File: src/rtl/oam_access_ctrl_pkg.sv
// Shared definitions for the OAM access controller: CPU register map,
// high-table base address and the object scan state encoding.
package oam_access_ctrl_pkg;

  localparam int unsigned BYTE_AW = 10;
  localparam int unsigned WORD_AW = 8;
  localparam int unsigned OBJ_IW  = 7;

  localparam logic [15:0] OAMADD_LO = 16'h2102;
  localparam logic [15:0] OAMADD_HI = 16'h2103;
  localparam logic [15:0] OAMDATA_W = 16'h2104;
  localparam logic [15:0] OAMDATA_R = 16'h2138;

  localparam logic [BYTE_AW-1:0] OAM_HI_BASE = 10'h200;

  typedef enum logic {
    SCAN_IDLE = 1'b0,
    SCAN_RUN  = 1'b1
  } scan_state_e;

endpackage

File: src/rtl/oam_scan_seq.sv
// Streams NUM_OBJ OAM entries from RAM port B to the sprite evaluator,
// starting at a rotatable index, with valid/ready backpressure.
module oam_scan_seq
  import oam_access_ctrl_pkg::*;
#(
  parameter int unsigned NUM_OBJ = 128
) (
  input  logic              clock,
  input  logic              reset,
  input  logic              line_start,
  input  logic [OBJ_IW-1:0] start_idx,
  input  logic              obj_ready,
  input  logic [31:0]       ram_q_b,
  output logic [OBJ_IW-1:0] ram_address_b,
  output logic              ram_enable_b,
  output logic              obj_valid,
  output logic [OBJ_IW-1:0] obj_index,
  output logic [31:0]       obj_data,
  output logic              obj_last,
  output logic              scan_busy
);

  localparam int unsigned CNT_W = 8;

  scan_state_e       state_q, state_d;
  logic [OBJ_IW-1:0] addr_q, addr_d;
  logic [OBJ_IW-1:0] idx_q, idx_d;
  logic [CNT_W-1:0]  cnt_q, cnt_d;
  logic              valid_q, valid_d;
  logic              last_q, last_d;
  logic              advance;
  logic              issue;

  always_ff @(posedge clock) begin
    if (reset) begin
      state_q <= SCAN_IDLE;
      addr_q  <= '0;
      idx_q   <= '0;
      cnt_q   <= '0;
      valid_q <= 1'b0;
      last_q  <= 1'b0;
    end else begin
      state_q <= state_d;
      addr_q  <= addr_d;
      idx_q   <= idx_d;
      cnt_q   <= cnt_d;
      valid_q <= valid_d;
      last_q  <= last_d;
    end
  end

  // A read is issued only when the output slot is free or being emptied,
  // so the RAM output (and obj_data) stays frozen while stalled.
  always_comb begin
    state_d = state_q;
    addr_d  = addr_q;
    idx_d   = idx_q;
    cnt_d   = cnt_q;
    valid_d = valid_q;
    last_d  = last_q;
    advance = !valid_q || obj_ready;
    issue   = (state_q == SCAN_RUN) && (cnt_q < CNT_W'(NUM_OBJ)) && advance;
    if (line_start) begin
      state_d = SCAN_RUN;
      addr_d  = start_idx;
      cnt_d   = '0;
      valid_d = 1'b0;
      last_d  = 1'b0;
    end else if (state_q == SCAN_RUN) begin
      if (advance) begin
        valid_d = issue;
        last_d  = issue && (cnt_q == CNT_W'(NUM_OBJ - 1));
        if (issue) idx_d = addr_q;
      end
      if (issue) begin
        addr_d = addr_q + OBJ_IW'(1);
        cnt_d  = cnt_q + CNT_W'(1);
      end
      if (valid_q && obj_ready && last_q) state_d = SCAN_IDLE;
    end
  end

  assign ram_address_b = addr_q;
  assign ram_enable_b  = issue;
  assign obj_valid     = valid_q;
  assign obj_index     = idx_q;
  assign obj_data      = ram_q_b;
  assign obj_last      = last_q;
  assign scan_busy     = (state_q == SCAN_RUN);

endmodule

File: src/rtl/oam_access_ctrl.sv
// OAM access controller: CPU byte register traffic onto the 16-bit port A
// and the mirrored high table, plus the per-line object scan on port B.
module oam_access_ctrl
  import oam_access_ctrl_pkg::*;
#(
  parameter int unsigned NUM_OBJ = 128
) (
  input  logic               clock,
  input  logic               reset,
  input  logic               oamadd_lo_we,
  input  logic               oamadd_hi_we,
  input  logic               oamdata_we,
  input  logic               oamdata_re,
  input  logic [7:0]         cpu_din,
  output logic [7:0]         cpu_dout,
  input  logic               render_active,
  input  logic               vblank_start,
  input  logic               line_start,
  output logic [WORD_AW-1:0] ram_address_a,
  output logic [15:0]        ram_data_a,
  output logic               ram_enable_a,
  output logic               ram_wren_a,
  input  logic [15:0]        ram_q_a,
  output logic [4:0]         hi_addr,
  output logic [7:0]         hi_din,
  output logic               hi_we,
  input  logic [7:0]         hi_q,
  output logic [OBJ_IW-1:0]  ram_address_b,
  output logic               ram_enable_b,
  input  logic [31:0]        ram_q_b,
  output logic               obj_valid,
  input  logic               obj_ready,
  output logic [OBJ_IW-1:0]  obj_index,
  output logic [31:0]        obj_data,
  output logic               obj_last,
  output logic               scan_busy
);

  logic [8:0]         reload_q, reload_d;
  logic               prio_en_q, prio_en_d;
  logic [BYTE_AW-1:0] byte_addr_q, byte_addr_d;
  logic [7:0]         latch_q, latch_d;
  logic               rd_pend_q, rd_pend_d;
  logic               rd_sel_q, rd_sel_d;
  logic               rd_hi_q, rd_hi_d;
  logic [7:0]         hi_rd_q, hi_rd_d;
  logic [7:0]         dout_hold_q, dout_hold_d;
  logic               addr_ld, vb_ld, wr_go, rd_go, is_hi;
  logic [OBJ_IW-1:0]  start_idx;

  always_ff @(posedge clock) begin
    if (reset) begin
      reload_q    <= '0;
      prio_en_q   <= 1'b0;
      byte_addr_q <= '0;
      latch_q     <= '0;
      rd_pend_q   <= 1'b0;
      rd_sel_q    <= 1'b0;
      rd_hi_q     <= 1'b0;
      hi_rd_q     <= '0;
      dout_hold_q <= '0;
    end else begin
      reload_q    <= reload_d;
      prio_en_q   <= prio_en_d;
      byte_addr_q <= byte_addr_d;
      latch_q     <= latch_d;
      rd_pend_q   <= rd_pend_d;
      rd_sel_q    <= rd_sel_d;
      rd_hi_q     <= rd_hi_d;
      hi_rd_q     <= hi_rd_d;
      dout_hold_q <= dout_hold_d;
    end
  end

  // Read data is live from the RAM the cycle after the strobe, then held.
  always_comb begin
    if (rd_pend_q) begin
      if (rd_hi_q)       cpu_dout = hi_rd_q;
      else if (rd_sel_q) cpu_dout = ram_q_a[15:8];
      else               cpu_dout = ram_q_a[7:0];
    end else begin
      cpu_dout = dout_hold_q;
    end
  end

  // Fixed priority: address load > vblank reload > data write > data read.
  always_comb begin
    reload_d     = reload_q;
    prio_en_d    = prio_en_q;
    byte_addr_d  = byte_addr_q;
    latch_d      = latch_q;
    rd_pend_d    = 1'b0;
    rd_sel_d     = rd_sel_q;
    rd_hi_d      = rd_hi_q;
    hi_rd_d      = hi_rd_q;
    dout_hold_d  = cpu_dout;
    ram_enable_a = 1'b0;
    ram_wren_a   = 1'b0;
    ram_data_a   = '0;
    hi_we        = 1'b0;
    hi_din       = '0;
    addr_ld      = oamadd_lo_we || oamadd_hi_we;
    vb_ld        = !addr_ld && vblank_start && !render_active;
    wr_go        = !addr_ld && !vb_ld && oamdata_we;
    rd_go        = !addr_ld && !vb_ld && !oamdata_we && oamdata_re;
    is_hi        = (byte_addr_q >= OAM_HI_BASE);
    if (addr_ld) begin
      if (oamadd_lo_we) reload_d[7:0] = cpu_din;
      if (oamadd_hi_we) begin
        reload_d[8] = cpu_din[0];
        prio_en_d   = cpu_din[7];
      end
      byte_addr_d = {reload_d, 1'b0};
    end else if (vb_ld) begin
      byte_addr_d = {reload_q, 1'b0};
    end else if (wr_go) begin
      byte_addr_d = byte_addr_q + BYTE_AW'(1);
      if (is_hi) begin
        hi_we  = !render_active;
        hi_din = render_active ? 8'h00 : cpu_din;
      end else if (!byte_addr_q[0]) begin
        latch_d = cpu_din;
      end else if (!render_active) begin
        ram_enable_a = 1'b1;
        ram_wren_a   = 1'b1;
        ram_data_a   = {cpu_din, latch_q};
      end
    end else if (rd_go) begin
      byte_addr_d  = byte_addr_q + BYTE_AW'(1);
      rd_pend_d    = 1'b1;
      rd_sel_d     = byte_addr_q[0];
      rd_hi_d      = is_hi;
      hi_rd_d      = hi_q;
      ram_enable_a = !is_hi;
    end
  end

  assign ram_address_a = byte_addr_q[WORD_AW:1];
  assign hi_addr       = byte_addr_q[4:0];
  assign start_idx     = prio_en_q ? reload_q[7:1] : '0;

  oam_scan_seq #(
    .NUM_OBJ(NUM_OBJ)
  ) u_scan (
    .clock         (clock),
    .reset         (reset),
    .line_start    (line_start),
    .start_idx     (start_idx),
    .obj_ready     (obj_ready),
    .ram_q_b       (ram_q_b),
    .ram_address_b (ram_address_b),
    .ram_enable_b  (ram_enable_b),
    .obj_valid     (obj_valid),
    .obj_index     (obj_index),
    .obj_data      (obj_data),
    .obj_last      (obj_last),
    .scan_busy     (scan_busy)
  );

endmodule

File: config.mk
export PLATFORM = asap7
export DESIGN_NAME = oam_access_ctrl
export DESIGN_NICKNAME = d
export VERILOG_FILES = /design/src/rtl/oam_access_ctrl_pkg.sv /design/src/rtl/oam_scan_seq.sv /design/src/rtl/oam_access_ctrl.sv
export SDC_FILE = /design/constraint.sdc
export NUM_CORES = 1
export LEC_CHECK = 0
export BUFFER_PORTS_ARGS = -buffer_cell BUFx2_ASAP7_75t_R
export CORE_ASPECT_RATIO = 0.7
export CORE_MARGIN = 1.5
export CORE_UTILIZATION = 45
export CORNER = BC
export CTS_BUF_LIST = BUFx4_ASAP7_75t_R BUFx8_ASAP7_75t_R
export CTS_CLUSTER_SIZE = 28
export DETAILED_ROUTE_END_ITERATION = 7
export GPL_TIMING_DRIVEN = 0
export PLACE_DENSITY = 0.74
export SETUP_SLACK_MARGIN = 50.0
export SYNTH_ARGS = -nofsm -noshare
export SYNTH_HDL_FRONTEND = slang
export SYNTH_SLANG_ARGS = --single-unit
File: constraint.sdc
# times in ps, capacitances in fF
create_clock -name clock -period 240 [get_ports clock]
set_clock_uncertainty 10 [all_clocks]
set_input_delay 36 -clock clock [delete_from_list [all_inputs] [get_ports clock]]
set_output_delay 36 -clock clock [all_outputs]
set_load 1 [all_outputs]
==> results.md <==
Status:
- The flow ran to the end, but the final reports show violations.
- The checks that failed: negative setup slack.

Worst setup path:
- The maximum cell stage delay along the critical path is 40 ps.
- The most frequent cell on the critical path is BUFx6f_ASAP7_75t_R.
- STA classifies the critical path startpoint as a flop.
- Walking the worst path, the cells encountered are BUFx6f > BUFx6f > NAND2x1 > OA211x2 > OR3x1 > OAI21x1 > BUFx3.
- The maximum fanout along the worst path is 5.
- The family of cells with the greatest summed delay on the critical path is buffers and inverters.
- The worst register-to-register path has a depth of 6.
- The worst register-to-register path ends at byte_addr_q[9].
- The worst path required time is 194 ps.
- The number of buffers and inverters on the critical path is 3.
- For the worst setup path, the data arrival time is 195 ps.
- The nature of the critical path endpoint is an output port.
- The highest-delay cell along the critical path is DFFHQNx1_ASAP7_75t_R.
- The launch point of the worst reg-to-reg path is byte_addr_q[0].
- Setup slack on the worst reg-to-reg path comes out at 30 ps.
- The critical path class is reg2out.

Logic synthesis:
- For this run, the number of Yosys warnings is 1.
- Synthesis inferred 72 register bits.
- Synthesis produced 475 cells.
- Averaged over all synthesized cells, the footprint is 0.121 sq um.
- The number of nets in the synthesized netlist is 549.
- After synthesis the cells add up to 57.5 sq um.
- Sequential cells were found to cover 36.5% of the synthesized design area.
- The synthesized netlist contains 34 unique library cells.

Finish:
- The area overhead of the layout relative to synthesis is 38.6%.
- Counting the fill cells in the layout gives 642.
- The share of layout cells above drive strength 1 is 58.0%.
- The number of nets in the layout is 740.
- The final cell utilization of the core is 64.5%.
- The final standard cell count with taps included and fillers excluded is 739.
- The total inserted antenna cells is 0.
- After routing the design area is 79.6 sq um.

Detailed routing:
- The first routing iteration left 111 violations.
- Wire segments on M3 add up to 645 microns in the final route.
- In the routed layout, each cell is associated on average with a via count of 6.78.
- After detailed routing, the number of remaining DRC violations is 0.
- In the final routing, the length of wire on M2 measures 604 microns.
- The number of optimization iterations in the first detailed-route pass is 4.
- The detail route stage leaves a number of antenna-violating nets equal to 0.
- The routed length on M4 is 194 microns.
- The total via count after detailed routing is 5008.
- The routed design has 1530 microns of wire.
- The wire length per cell after detailed routing is 2.07 microns.

Global route:
- The number of global-route vias before repair came to 4662.
- Global routing finished with a remaining overflow of 0.
- The first global-routing pass estimated 2310 microns of wire.
- The global-route usage over all layers is 8.85%.
- The pin count of the biggest net entering global routing is 12.

Timing:
- The final setup violation count is 6.
- The worst relative slew slack is 79.5%.
- The maximum clock frequency is 4.14 GHz.
- Counting I/O delays and the setup requirement, the final critical path takes 241 ps.
- The max-slew violation count is 0.
- The worst hold slack is 1.79 ps.
- The setup slack after layout is -1.42 ps.
- The final hold violation count is 0.
- Setup repair after global routing could not meet its margin everywhere.
- In the finished design, the share of the clock period the worst path needs comes to 101%.
- At the pin with the least slew margin, the transition time is 65.6 ps.
- The total negative slack is -3.92 ps.

Clock network:
- The clock sink count is 72.
- The TritonCTS clock tree is done.
- The H-tree depth reported by CTS is 3.
- Clock latency on the worst-skew pair, taken at its later pin, is 47 ps.
- The CTS buffer count is 9.
- After clock tree synthesis, the clock-pin slew on the worst setup and hold paths is 18 ps.
- No sink is reached through more buffers than the 2 on the longest clock path.
- The root buffer cell chosen for the clock tree is BUFx4_ASAP7_75t_R.

Flow run:
- The max-cap check violation count is 0.

Floorplanning:
- The region available for standard cell placement spans 123 sq um.
- The floorplan has 34 rows.
- The number of I/O pins is 172.
- The die is 16.5 microns wide.
- The initial cell density of the core is 46.6%.
- The die footprint is 206 sq um.
- The die is 12.5 microns tall.

Min path:
- For hold timing, the worst endpoint is reload_q[5].
- Counting instances, the worst hold path has a depth of 3.
- The source of the worst hold timing path is cpu_din[5].
- The tightest min-delay check is of the in2reg type.

Placement:
- The detailed placement HPWL is 1160 microns.
- The cell area after placement is 71.2 sq um.
- At the end of routability-driven placement, the weighted congestion stood at 0.557.
- The count of buffers added on input and output ports is 136.
- The worst slack after detailed placement is -0.799 ps.
- Once placement completed, the tool counted placed cells totaling 679.

Power:
- The design draws 987 uW.
- Across the VDD grid, the largest voltage drop is 4.13 mV.
- For this design the ratio of total power to cell area is 12400 mW/mm^2.
- The leakage power summed over all cells is 56.5 nW.
worst reg2reg max path, stage delays in order (launching register included):
cell                  delay (ps)
DFFHQNx2_ASAP7_75t_R          45
BUFx6f_ASAP7_75t_R            18
OR5x1_ASAP7_75t_R             33
OR5x1_ASAP7_75t_R             33
OA211x2_ASAP7_75t_R           28
OR3x1_ASAP7_75t_R             20
AOI221x1_ASAP7_75t_R          11
cell usage in the layout (no fill, tap or decap), drive strengths merged, types with 3 or more instances in the layout:
| cell type | instances |
|---|---|
| AO32 | 5 |
| INV | 62 |
| AND2 | 40 |
| OA21 | 11 |
| OA211 | 44 |
| OR4 | 5 |
| DFFHQN | 72 |
| OR3 | 23 |
| NAND2 | 39 |
| AOI21 | 8 |
| OR2 | 8 |
| NOR2 | 22 |
| OR5 | 4 |
| XNOR2 | 3 |
| AND3 | 9 |
| AOI221 | 7 |
| OAI21 | 16 |
| AOI211 | 3 |
| AO21 | 29 |
| BUF | 253 |
| XOR2 | 3 |
how the worst max path moves through the flow:
stage | cells after the start | start | endpoint | slack (ps)
after detailed placement | 8 | oamadd_lo_we | ram_enable_a | -0.8
after CTS | 7 | rd_sel_q | cpu_dout[1] | -2
after floorplan | 7 | oamadd_hi_we | ram_data_a[10] | 29
final | 7 | rd_sel_q | cpu_dout[1] | -1
after global placement | 8 | oamadd_lo_we | ram_enable_a | 0.5
after global routing | 7 | rd_sel_q | cpu_dout[6] | -7
layout make-up:
type / count / area (sq um) / area share (%)
clock inverters: 4 / 0.248 / 0.311
repair inverters: 1 / 0.117 / 0.146
repair buffers: 179 / 15.8 / 19.8
clock buffers: 12 / 1.22 / 1.54
plain buffers: 62 / 5.86 / 7.36
well taps: 68 / 1.98 / 2.49
multi-input cells: 284 / 30.7 / 38.5
inverters: 57 / 2.71 / 3.41
flip-flops and latches: 72 / 21.0 / 26.4
what timing repair did:
item,in CTS,in global routing
setup buffers,20,10
pin swaps,18,10
hold endpoints to repair,16,1
cloned,2,0
endpoints found under the setup margin,50,45
hold buffers,11,1
resized for setup,87,8
routing by layer:
| metal | track usage [%] | vias up | share of wire, % |
|---|---|---|---|
| M6 | 0 | 0 | 0 |
| M5 | 3.43 | 0 | 5.7 |
| M4 | 3.94 | 92 | 13 |
| M2 | 20.5 | 2607 | 39 |
| M1 | - | 1952 | - |
| M7 | 0 | - | 0 |
| M3 | 15.6 | 357 | 42 |
cells by family (layout without fill, tap and decap cells):
group / after synthesis / in the layout / share of synthesized area (%)
flops: 72 / 72 / 36.5
buf+inv: 119 / 315 / 12.7
simple gates: 151 / 151 / 23.4
xor+xnor: 6 / 6 / 1.67
compound gates: 127 / 127 / 25.6
cells in the mapped netlist (all sizes together):
| library cell | n | area share, % |
|---|---|---|
| AO221 | 1 | 0.25 |
| OR5 | 4 | 0.81 |
| OR4 | 5 | 0.89 |
| NOR2 | 22 | 3.3 |
| NAND2 | 39 | 5.9 |
| AO22 | 1 | 0.23 |
| AOI221 | 7 | 2.5 |
| AND2 | 40 | 6.1 |
| OA22 | 1 | 0.25 |
| DFFHQN | 72 | 37 |
| AOI21 | 8 | 1.6 |
| OR2 | 8 | 1.3 |
| XNOR2 | 3 | 0.84 |
| INV | 57 | 4.4 |
| OAI21 | 16 | 3.2 |
| AO222 | 1 | 0.30 |
| BUF | 62 | 8.3 |
| AO32 | 5 | 1.0 |
| AOI211 | 3 | 0.91 |
| AND3 | 9 | 1.4 |
| AO21 | 29 | 4.4 |
| OA211 | 44 | 8.9 |
| XOR2 | 3 | 0.84 |
| AND4 | 1 | 0.18 |
| OA21 | 11 | 2.0 |
| OR3 | 23 | 3.5 |
sequential cells by signal, summed over array words and instances, names as in the netlist, 7 cells and up:
name / cells
byte_addr_q: 10
reload_q: 9
dout_hold_q: 8
hi_rd_q: 8
latch_q: 8
u_scan.cnt_q: 8
u_scan.obj_index: 7
u_scan.ram_address_b: 7
power breakdown:
group | switching, mW | internal [mW]
combinational | 0.0931 | 0.122
sequential | 0.0163 | 0.474
clock | 0.157 | 0.125
Power figures use the tool's default switching activity.
